### config.mk
export PLATFORM = asap7
export DESIGN_NAME = chs_power_scheduler
export DESIGN_NICKNAME = d
export VERILOG_FILES = /design/src/rtl/chs_power_scheduler.sv
export SDC_FILE = /design/constraint.sdc
export NUM_CORES = 1
export LEC_CHECK = 0
export BUFFER_PORTS_ARGS = -buffer_cell BUFx2_ASAP7_75t_R
export CORE_MARGIN = 1
export CORE_UTILIZATION = 40
export CORNER = BC
export DETAILED_ROUTE_END_ITERATION = 7
export SKIP_CTS_REPAIR_TIMING = 1
export SLEW_MARGIN = 0
export SYNTH_ARGS = -nofsm -noshare
export SYNTH_HDL_FRONTEND = slang
export SYNTH_SLANG_ARGS = --single-unit
### constraint.sdc
# times in ps, capacitances in fF
create_clock -name clk -period 460 [get_ports clk]
set_clock_uncertainty 15 [all_clocks]
set_input_delay 92 -clock clk [delete_from_list [all_inputs] [get_ports clk]]
set_output_delay 92 -clock clk [all_outputs]
set_load 5 [all_outputs]
### src/rtl/chs_power_scheduler.sv
// Channel power configuration scheduler: round-robin write arbitration with a
// power-budget check, plus a free-running channel scanner feeding the ModePower datapath.
module chs_power_scheduler #(
  parameter int unsigned SCAN_HOLD = 4
) (
  input  logic        clk,
  input  logic        rst,
  input  logic [3:0]  req,
  input  logic [31:0] req_conf,
  input  logic [5:0]  budget,
  output logic [3:0]  grant,
  output logic        ack,
  output logic        nack,
  output logic [7:0]  chs_conf,
  output logic [1:0]  chs_sel,
  output logic        slot_start,
  output logic [5:0]  total_power,
  output logic        over_budget
);

  localparam int unsigned N_CH = 4;
  localparam int unsigned CW   = 8;
  localparam int unsigned PW   = 6;
  localparam int unsigned HW   = 4;

  typedef enum logic [1:0] {IDLE, CHECK, COMMIT, REJECT} state_t;

  state_t          state, state_nxt;
  logic [CW-1:0]   cfg [N_CH];
  logic [1:0]      last_granted;
  logic [1:0]      cur_ch;
  logic [CW-1:0]   cur_conf;
  logic [1:0]      win_ch;
  logic            win_found;
  logic [PW-1:0]   new_total;
  logic            fits_budget;
  logic [3:0]      grant_nxt;
  logic            ack_nxt;
  logic            nack_nxt;
  logic [HW-1:0]   hold_cnt, hold_nxt;
  logic [1:0]      sel_nxt;

  function automatic logic [PW-1:0] contrib(input logic en, input logic [3:0] pwr);
    return en ? {2'b00, pwr} : '0;
  endfunction

  // Round-robin pick starting one past the last channel served.
  always_comb begin
    logic [1:0] idx;
    win_ch    = last_granted;
    win_found = 1'b0;
    idx       = '0;
    for (int k = 1; k <= 4; k++) begin
      idx = last_granted + 2'(k);
      if (!win_found && req[idx]) begin
        win_ch    = idx;
        win_found = 1'b1;
      end
    end
  end

  // Total cannot underflow: the old contribution is always part of total_power.
  always_comb begin
    new_total   = total_power - contrib(cfg[cur_ch][7], cfg[cur_ch][3:0])
                              + contrib(cur_conf[7], cur_conf[3:0]);
    fits_budget = (new_total <= budget);
  end

  always_comb begin
    state_nxt = state;
    grant_nxt = '0;
    ack_nxt   = 1'b0;
    nack_nxt  = 1'b0;
    case (state)
      IDLE:   if (win_found) state_nxt = CHECK;
      CHECK: begin
        grant_nxt = 4'b0001 << cur_ch;
        if (fits_budget) begin
          state_nxt = COMMIT;
          ack_nxt   = 1'b1;
        end else begin
          state_nxt = REJECT;
          nack_nxt  = 1'b1;
        end
      end
      COMMIT: state_nxt = IDLE;
      REJECT: state_nxt = IDLE;
      default: state_nxt = IDLE;
    endcase
  end

  always_ff @(posedge clk or posedge rst) begin
    if (rst) begin
      state        <= IDLE;
      grant        <= '0;
      ack          <= 1'b0;
      nack         <= 1'b0;
      last_granted <= 2'd3;
      cur_ch       <= '0;
      cur_conf     <= '0;
      total_power  <= '0;
      over_budget  <= 1'b0;
      for (int i = 0; i < int'(N_CH); i++) cfg[i] <= '0;
    end else begin
      state       <= state_nxt;
      grant       <= grant_nxt;
      ack         <= ack_nxt;
      nack        <= nack_nxt;
      over_budget <= (total_power > budget);
      if (state == IDLE && win_found) begin
        cur_ch   <= win_ch;
        cur_conf <= req_conf[{win_ch, 3'b000} +: CW];
      end
      if (state == CHECK) begin
        last_granted <= cur_ch;
        if (fits_budget) begin
          cfg[cur_ch] <= cur_conf;
          total_power <= new_total;
        end
      end
    end
  end

  // Scanner: free-running, each channel presented for SCAN_HOLD cycles.
  always_comb begin
    hold_nxt = hold_cnt + HW'(1);
    sel_nxt  = chs_sel;
    if (hold_cnt >= HW'(SCAN_HOLD - 1)) begin
      hold_nxt = '0;
      sel_nxt  = chs_sel + 2'd1;
    end
  end

  always_ff @(posedge clk or posedge rst) begin
    if (rst) begin
      hold_cnt   <= '0;
      chs_sel    <= '0;
      slot_start <= 1'b1;
      chs_conf   <= '0;
    end else begin
      hold_cnt   <= hold_nxt;
      chs_sel    <= sel_nxt;
      slot_start <= (hold_nxt == '0);
      chs_conf   <= cfg[sel_nxt];
    end
  end

endmodule

======== Word level (Yosys, flattened, before mapping) ========
Index checks and enable logic that the tools add are counted.
cells by class
  bitwise operators ....................... 2
  multiplexer cells ....................... 37
  equal/unequal tests ..................... 4
  $add $sub $neg .......................... 7
  order comparisons ....................... 10
  reduce and logical (&&, ||, !) cells .... 12
  shift-type cells ........................ 2
operators with widths
  cell                                                                                 count
  8-bit 2-to-1 mux                                                                     5
  8-bit binary-select mux with 2-bit select                                            2
  32-bit bitwise mux                                                                   1
  32-bit by 6-bit indexed part select with 8-bit output                                1
  8-bit demux with 2-bit select                                                        1
  4-bit 2-to-1 mux                                                                     4
  1-bit 2-to-1 mux                                                                     13
  2-bit by 3-bit less-than comparator with 1-bit output, second input constant         4
  2-bit 2-to-1 mux                                                                     6
  1-bit binary-select mux with 2-bit select                                            4
  6-bit by 4-bit adder with 6-bit output                                               1
  3-bit greater-or-equal comparator, second input constant                             2
  6-bit > comparator                                                                   1
  6-bit less-or-equal comparator                                                       1
  2-bit inverter with 3-bit output                                                     2
  2-bit case mux with 3 select lines                                                   1
  6-bit by 4-bit subtractor with 6-bit output                                          1
  1-bit logical AND                                                                    5
  2-bit by 1-bit adder with 2-bit output, second input constant                        2
  2-bit adder, second input constant                                                   2
  4-bit by 1-bit adder with 4-bit output, second input constant                        1
  2-bit equality test, second input constant                                           2
  4-bit by 2-bit greater-or-equal comparator with 1-bit output, second input constant  1
  4-bit logical NOT                                                                    1
  other kinds (8)                                                                      10
word-level totals
  logic and storage cells ................. 91
  bits of input ports ..................... 44
  bits in registers ....................... 74

======== Logic depth before layout (Yosys ltp) ========
Gate-level depths: netlist of the first run.
  word-level depth ........................ 15
  depth in mapped cells ................... 18

======== Worst setup path before layout of the first run ========
OpenSTA, ideal clock, no wires.
  kind .................................... register to register
  from .................................... reg cur_ch[0]
  to ...................................... reg cfg[0] (netlist name)
  period minus slack after synthesis ...... 452.6 ps
  path buffers ............................ 3
  arrival ................................. 422.2 ps
  stages on the path, launching flop included .. 19
  setup slack ............................. 7.4 ps
  cell sequence ........................... DFFASRHQNx1 INVx2 BUFx4f NAND2x1 OA211x2 OA21x2 FAx1 FAx1 XNOR2x2 XNOR2x2 MAJx2 INVx1 AO21x1 AOI221x1 OA31x2 BUFx6f BUFx6f OA211x2 AOI21x1
on the way
  word-level cells in the longest chain between the ends .. 9
ends and longest elaborated chain
  what                                                        line     text
  from (decl)                                                 31       logic [1:0] cur_ch;
  from (signal assigned)                                      111      cur_ch <= win_ch;
  2-bit inverter with 3-bit output (not written as such) (*)  64, 117
  8-bit binary-select mux with 2-bit select                   64       new_total = total_power - contrib(cfg[cur_ch][7], cfg[cur_ch][3:0])
  8-bit 2-to-1 mux (not written as such) (2 in a row)         64
  4-bit 2-to-1 mux                                            44       return en ? {2'b00, pwr} : '0;
  6-bit by 4-bit subtractor with 6-bit output                 64
  6-bit by 4-bit adder with 6-bit output                      65       + contrib(cur_conf[7], cur_conf[3:0]);
  6-bit less-or-equal comparator                              66       fits_budget = (new_total <= budget);
  2-bit AND reduction (no line)                               n/a
  to (signal, indexed assignment)                             117      cfg[cur_ch] <= cur_conf;
  to (decl)                                                   29       logic [CW-1:0] cfg [N_CH];
Every way passes the cells marked *; elsewhere a longest branch is shown, timed or not. The select of a mux whose other input is x is not followed.
A chain may end at the register's enable or synchronous reset.

======== Worst setup path after layout of the first run ========
  from .................................... reg cur_ch[0]
  to ...................................... reg cfg[7] (netlist name)
Same word-level chain as after synthesis.

==> metrics.yaml, run 1 <==
status: "finished clean"
clock_latency_ps: 47
vias: 4759
synthCells: 461
regArea_um2: 27.3
worstHoldPathType: "flip-flop to flip-flop"
vias_per_cell: 6.73
place_area_um2: 75.4
ios: 68
grt_util_all_layers: 0.0750
initial_core_util: 0.406
cts_tree: "done"
num_rows: 47
ys_top_cells_by_count: "DFFASRHQNx1 (72), INVx1 (64), OA211x2 (56)"
yosys_warnings: 1
core_um2: 162
grt_pass1_wl_um: 2150
clk_path_buf_depth: 2
period_needed_ps: 453
drc: 0
wl_m4_um: 133
start_kind: "flip-flop"
cts-root-buf: "BUFx4"
async_reset_ff_frac: 1.00
nets: 657
fin_ws_ps: 6.99
max_slew_margin: 0.643
fp.dieW_um: 14.8
ys_seq_elements: 72
finalSetupTns_ps: 0
dp_slack_ps: -13.0
first_iter_violations: 106
final_core_util: 0.485
cts-htree-levels: 3
rsz0062_at_grt: "true"
yosys.area.top_type: "DFFASRHQNx1"
yosysSeqAreaShare: 0.414
area_growth_pct: 19.4
route.m3.wl_um: 641
hold_viol_final: 0
report.final.slew_viol_count: 0
numCtsBuffers: 9
gp_congestion: 0.550
synth_most_common_cell: "DFFASRHQNx1"
maxCapViolCount: 0
fin_crit_sh: 0.985
clkTransAtPathRegs_ps: 19
antenna_cells: 0
firstDrtPassIters: 3
cp-end-kind: "flip-flop"
ys.flop_type: "DFFASRHQNx1"
grt_max_degree: 40
crit_fanout: 7
final_area_um2: 78.8
crit_arrival_ps: 471
wl_m2_um: 567
synth_area_um2: 66.0
multi_input_area_um2: 33.3
die_y_um: 14.8
layout-drive-gt1-share: 0.413
crit_type: "flip-flop to flip-flop"
ant_nets: 0
cp.required_ps: 478
clock-sinks: 72
max_freq_mhz: 2210
routed_wl_um: 1380
io_buffers: 67
synthDistinctLibCells: 38
fill_cells: 850
grt_pass1_vias: 4195
grt.overflow.total: 0
dieArea_um2: 220
wl_per_cell_um: 1.94
setup_viol: 0
synth_area_leaders: "DFFASRHQNx1 (41%), OA211x2 (9.9%), AOI21x1 (6.4%), AO21x1 (4.4%), INVx1 (4.2%)"
dp_hpwl_um: 1020
synth_top_area_frac: 0.414
syn_avg_cell_area_um2: 0.143
tightest_slew_ps: 114
[state kept, by name, indices dropped and copies added, names as in the netlist]
register / count
chs_conf: 8
state: 2
chs_sel: 2
cur_conf: 8
ack: 1
cfg: 32
hold_cnt: 2
over_budget: 1
cur_ch: 2
slot_start: 1
total_power: 6
grant: 4
nack: 1
last_granted: 2
[kinds of logic after synthesis]
kind of cell,after synthesis,share of synthesized area
other,1,0.000663
xor gates and xnor gates,13,0.0318
DFF,72,0.414
AOI/OAI and AO/OA,171,0.308
buffers and inverters,92,0.0826
and+or+nand+nor,99,0.133
adders and majority gates,13,0.0303
[final timing paths]
kind                            depth (start not counted)  slack (ps)          end         from
max in group asynchronous                               3         294  cur_conf[7]          rst
worst min register to register                          0          24  hold_cnt[0]  hold_cnt[0]
worst max register to register                         19           7       cfg[7]    cur_ch[0]
worst max-delay path                                   19           7       cfg[7]    cur_ch[0]
min in group asynchronous                               2          52          ack          rst
worst min-delay path                                    0          24  hold_cnt[0]  hold_cnt[0]
[per-layer routing]
| metal | vias up | track usage | share of wire |
|---|---|---|---|
| M1 | 1794 | - | - |
| M2 | 2671 | 0.183 | 0.41 |
| M3 | 258 | 0.140 | 0.47 |
| M4 | 36 | 0.0224 | 0.097 |
| M5 | 0 | 0.0224 | 0.024 |
| M6 | 0 | 0 | 0 |
| M7 | - | 0 | 0 |
[layout by cell type (no fill, tap or decap), drive strengths merged]
cell and n:
AND2 31, AND3 9, AO21 35, AO211 6, AO22 4, AO221 1
AO31 1, AO32 2, AOI21 36, AOI211 2, AOI22 3, AOI221 3
BUF 104, DFFASRHQN 72, FA 4, INV 69, MAJ 9, NAND2 25
NAND3 1, NOR2 9, OA21 9, OA211 56, OA31 1, OAI21 12
OR2 13, OR3 10, OR4 1, TIEHI 72, XNOR2 10, XOR2 3
[worst max-delay path, stage by stage, from the launching register on]
cell and delay [ps]:
DFFASRHQNx1 54, BUFx3 21, AND2x4 14, AO211x2 20, NAND2x2 8, OA21x2 15, FAx1 36, BUFx3 20
FAx1 22, XNOR2x2 31, XNOR2x2 23, MAJx2 21, INVx2 5, AO21x1 18, AOI221x1 16, OA31x2 34
BUFx6f 18, OAI21x1 11, BUFx6f 20, AOI22x1 11
[layout make-up]
class	count	area share
multi-input combinational	296	0.423
tap	94	0.0348
tie	72	0.0400
clock buffer	12	0.0198
inverter	66	0.0374
clock inverter	3	0.00352
sequential	72	0.346
timing repair buffer	92	0.0951
[per-stage QoR]
step           std cells  hold slack [ps]
2_1_floorplan        532             22.5
4_1_cts              694             24.1
5_1_grt              707             24.8
6_report             707             24.3
3_3_place_gp         679             24.1
3_5_place_dp         679             24.4
Power of run 1 is left out: the tool's default activity adds up to more than one toggle a clock period on the data nets, which glitch-free logic cannot reach.
==> run 2, diff against run 1 <==
Settings changed: ABC_AREA set to 1, CTS_CLUSTER_SIZE set to 16.
==> metrics.yaml, run 2 <==
async_reset_ff_frac: 1.00
syn_avg_cell_area_um2: 0.128
layout_common_cells: "INVx1 (128), NAND2x1 (73), DFFASRHQNx1 (72), TIEHIx1 (72), BUFx2 (68)"
grt_max_degree: 47
synthCells: 603
max_slew_margin: 0.507
critPathBufInv: 6
dp_slack_ps: -12.0
cpLargestDelayFamily: "compound AO/OA/AOI/OAI gates"
drc: 0
worstHoldPathType: "flip-flop to flip-flop"
wl_per_cell_um: 1.72
layout-drive-gt1-share: 0.205
m2_usage: 0.183
clock-sinks: 72
grt_use_m3: 0.140
dp_hpwl_um: 1120
firstDrtPassIters: 4
top_register: "cfg"
area_growth_pct: 15.1
clkTransAtPathRegs_ps: 19
grt.overflow.total: 0
vias_per_cell: 6.12
ys_top_cells_by_count: "INVx1 (129), NAND2x1 (73), DFFASRHQNx1 (72)"
dieArea_um2: 253
crit_fanout: 26
grt_pass1_wl_um: 2410
cts-root-buf: "BUFx4"
layout_commonest_cell: "INVx1"
routed_wl_um: 1460
synth_area_leaders: "DFFASRHQNx1 (35%), OAI21x1 (9.0%), NAND3x1 (8.3%), NAND2x1 (8.2%), INVx1 (7.3%)"
tightest_slew_ps: 158
ant_nets: 0
synth_top_area_frac: 0.353
clock_latency_ps: 49
synth_most_common_cell: "INVx1"
dp.cells: 828
first_iter_violations: 103
grt_pass1_vias: 4919
crit_type: "flip-flop to flip-flop"
numCtsBuffers: 9
ios: 68
vias: 5190
largest_reg_flops: 32
core_um2: 191
fin_cells: 848
cp_slowest_stage_delay_ps: 47
cts_tree: "done"
synth_area_um2: 77.4
grt_busiest_layer: "M2"
num_rows: 51
io_buffers: 67
die_y_um: 15.9
gp_congestion: 0.582
status: "finished clean"
start_kind: "flip-flop"
cp_cell_sequence: "BUFx3 -> AND2x2 -> AO22x1 -> OA21x2 -> FAx1 -> BUFx3 -> FAx1 -> INVx1 -> OA21x2 -> INVx1 -> AOI21x1 -> OAI21x1 -> AOI21x1 -> INVx1 -> OAI21x1 -> AOI21x1 -> BUFx6f -> NAND3x1 -> NAND2x2"
ys_seq_elements: 72
fp.dieW_um: 15.9
fin_crit_sh: 0.968
cts-htree-levels: 3
cp-end-kind: "flip-flop"
finalSetupTns_ps: 0
yosys_warnings: 1
fin_ws_ps: 14.6
report.final.slew_viol_count: 0
crit_arrival_ps: 474
hold_viol_final: 0
clk_path_buf_depth: 2
cp.required_ps: 489
ys.flop_type: "DFFASRHQNx1"
period_needed_ps: 445
cp_slowest_cell: "DFFASRHQNx1"
nets: 789
initial_core_util: 0.405
rsz0062_at_grt: "false"
grt_util_all_layers: 0.0749
synthDistinctLibCells: 32
final_area_um2: 89.1
setup_viol: 0
yosys.area.top_type: "DFFASRHQNx1"
place_area_um2: 87.1
top_regs: "cfg (32), chs_conf (8), cur_conf (8)"
m4_usage: 0.0210
max_freq_mhz: 2250
antenna_cells: 0
maxCapViolCount: 0
yosysSeqAreaShare: 0.353
-- run 2: changes by cell type after synthesis, moves of 9 or more --
| cell | change |
|---|---|
| INVx1 | +65 |
| OA211x2 | -55 |
| NAND2x1 | +48 |
| OAI21x1 | +48 |
| NAND3x1 | +39 |
| NOR2x1 | +34 |
| AND2x2 | -18 |
| AO21x1 | +17 |
| AOI21x1 | -17 |
| OR2x2 | -11 |
| NAND2x2 | +10 |
| OR3x1 | -9 |
| XNOR2x2 | -9 |
-- run 2: area by class of cell --
cell class / count / area (um^2)
Fill cell: 1003 / 102
Multi-Input combinational cell: 373 / 41.8
Sequential cell: 72 / 27.3
Timing Repair Buffer: 82 / 6.37
Inverter: 131 / 5.80
Tie cell: 72 / 3.15
Tap cell: 102 / 2.97
Clock buffer: 11 / 1.22
Clock inverter: 5 / 0.452
-- run 2: path summary, 6_finish.rpt --
path                       depth (start not counted)     endpoint         from  slack (ps)
setup / recovery                                  19      cfg[21]    cur_ch[0]          15
hold / removal                                     1  cur_conf[5]  cur_conf[5]          25
setup reg to reg                                  19      cfg[21]    cur_ch[0]          15
hold reg to reg                                    1  cur_conf[5]  cur_conf[5]          25
max in group asynchronous                          3       cfg[2]          rst         289
min in group asynchronous                          2          ack          rst          62
-- run 2: kinds of logic (layout without fill, tap and decap cells) --
| group | after synthesis | after routing | share of synthesized area |
|---|---|---|---|
| flip-flops | 72 | 72 | 0.353 |
| other | 1 | 72 | 0.000565 |
| AND/OR/NAND/NOR | 190 | 190 | 0.266 |
| AO/OA/AOI/OAI | 170 | 170 | 0.245 |
| buffers and inverters | 157 | 229 | 0.107 |
| adder cells (fa/ha/maj) | 5 | 5 | 0.0122 |
| XOR/XNOR | 8 | 8 | 0.0166 |
-- run 2: stage by stage --
| stage | hold WS (ps) | util |
|---|---|---|
| after floorplan | 23.0 | - |
| after global placement | 24.3 | 0.456 |
| after detailed placement | 24.8 | 0.456 |
| after CTS | 24.9 | 0.464 |
| after global routing | 26.3 | 0.466 |
| final | 24.7 | 0.466 |
-- run 2: routing by layer --
| metal | vias to the layer above | wire length [um] |
|---|---|---|
| M7 | - | 0 |
| M2 | 2821 | 600 |
| M5 | 0 | 43 |
| M1 | 2095 | - |
| M4 | 34 | 128 |
| M3 | 240 | 687 |
| M6 | 0 | 0 |
Power of run 2 is left out for the same reason.
==> run 3, diff against run 2 <==
Settings changed: CORE_UTILIZATION 40 to 55, CTS_CLUSTER_SIZE 16 to not set, PLACE_DENSITY set to 0.77.
Clock period 460 ps to 580 ps, I/O delays scaled along.
==> metrics.yaml, run 3 (synthesis results as in run 2) <==
hold_path_depth: 1
fp.dieW_um: 13.9
grt_pass1_vias: 5056
max_freq_mhz: 1820
cts-root-buf: "BUFx4"
clkTransAtPathRegs_ps: 18
numCtsBuffers: 9
num_rows: 43
io_buffers: 67
cp-end-kind: "flip-flop"
hold_viol_final: 0
gp_congestion: 0.586
crit_type: "flip-flop to flip-flop"
top_register: "cfg"
first_iter_violations: 63
max_slew_margin: 0.585
status: "finished clean"
cp.required_ps: 599
die_y_um: 13.9
crit_top_cell: "OAI21x1"
cp_slowest_cell: "DFFASRHQNx1"
grt.overflow.total: 0
area_growth_pct: 13.1
place_area_um2: 85.9
r2r_cells: 18
fin_crit_sh: 0.947
cp_slowest_stage_delay_ps: 78
firstDrtPassIters: 4
vias_per_cell: 6.40
clock_latency_ps: 48
antenna_cells: 0
tightest_slew_ps: 133
period_needed_ps: 549
layout_common_cells: "INVx1 (128), NAND2x1 (73), DFFASRHQNx1 (72), TIEHIx1 (72), BUFx2 (68)"
largest_reg_flops: 32
report.final.slew_viol_count: 0
worstHoldPathType: "flip-flop to flip-flop"
clock-sinks: 72
layout-drive-gt1-share: 0.193
cts_tree: "done"
final_area_um2: 87.6
crit_fanout: 39
drc: 0
dieArea_um2: 192
grt_pass1_wl_um: 2340
fill_cells: 713
core_um2: 137
nets: 778
rsz0062_at_grt: "false"
start_kind: "flip-flop"
maxCapViolCount: 0
ant_nets: 0
clk_path_buf_depth: 2
grt_util_all_layers: 0.0913
ios: 68
layout_commonest_cell: "INVx1"
final_core_util: 0.638
initial_core_util: 0.564
vias: 5252
setup_viol: 0
wl_per_cell_um: 1.66
finalSetupTns_ps: 0
top_regs: "cfg (32), chs_conf (8), cur_conf (8)"
dp_hpwl_um: 1060
cts-htree-levels: 3
grt_max_degree: 40
crit_arrival_ps: 568
routed_wl_um: 1360
cp_cell_sequence: "INVx2 -> NOR2x1 -> OAI21x1 -> NAND2x2 -> OA21x2 -> FAx1 -> FAx1 -> INVx1 -> OA21x2 -> INVx1 -> AOI21x1 -> OAI21x1 -> AOI21x1 -> AOI21x1 -> OAI21x1 -> BUFx3 -> OAI21x1 -> NAND2x2"
==> run 3: final cells by class <==
type	instances	area [um^2]	share of cell area
Clock buffer	11	1.22	0.0140
Timing Repair Buffer	71	5.29	0.0604
Tie cell	72	3.15	0.0360
Tap cell	86	2.51	0.0286
Clock inverter	5	0.467	0.00533
Inverter	131	5.80	0.0663
Sequential cell	72	27.3	0.312
Multi-Input combinational cell	373	41.8	0.478
==> run 3: worst max-delay path: cells and delay by family, from the launching register on <==
family,cells,cell delay (ps)
AO/OA/AOI/OAI,9,132
flip-flops,1,78
buffers and inverters,4,102
adder cells (fa/ha/maj),2,134
AND/OR/NAND/NOR,3,50
==> run 3: path summary, 6_finish.rpt <==
| kind | endpoint | startpoint | slack (ps) |
|---|---|---|---|
| max | cfg[21] | cur_ch[0] | 31 |
| min | cur_conf[3] | cur_conf[3] | 24 |
| max reg2reg | cfg[21] | cur_ch[0] | 31 |
| min reg2reg | cur_conf[3] | cur_conf[3] | 24 |
| max in group asynchronous | cur_conf[6] | rst | 387 |
| min in group asynchronous | over_budget | rst | 78 |
==> run 3: routing by layer <==
metal	part of all wire	wire length, um	global-route usage	vias to the layer above
M1	-	-	-	2073
M5	0.021	29	0.0238	0
M2	0.37	505	0.209	2869
M3	0.51	694	0.190	277
M7	0	0	0	-
M4	0.098	133	0.0232	33
M6	0	0	0	0
==> run 3: stage by stage <==
stage	instances	hold slack (ps)	setup slack (ps)
floorplan	674	23.0	128
global placement	805	24.2	56.7
detailed placement	805	24.5	44.5
CTS	821	24.7	39.4
global route	821	25.6	14.9
finish	821	24.5	30.6
Power of run 3 is left out for the same reason.
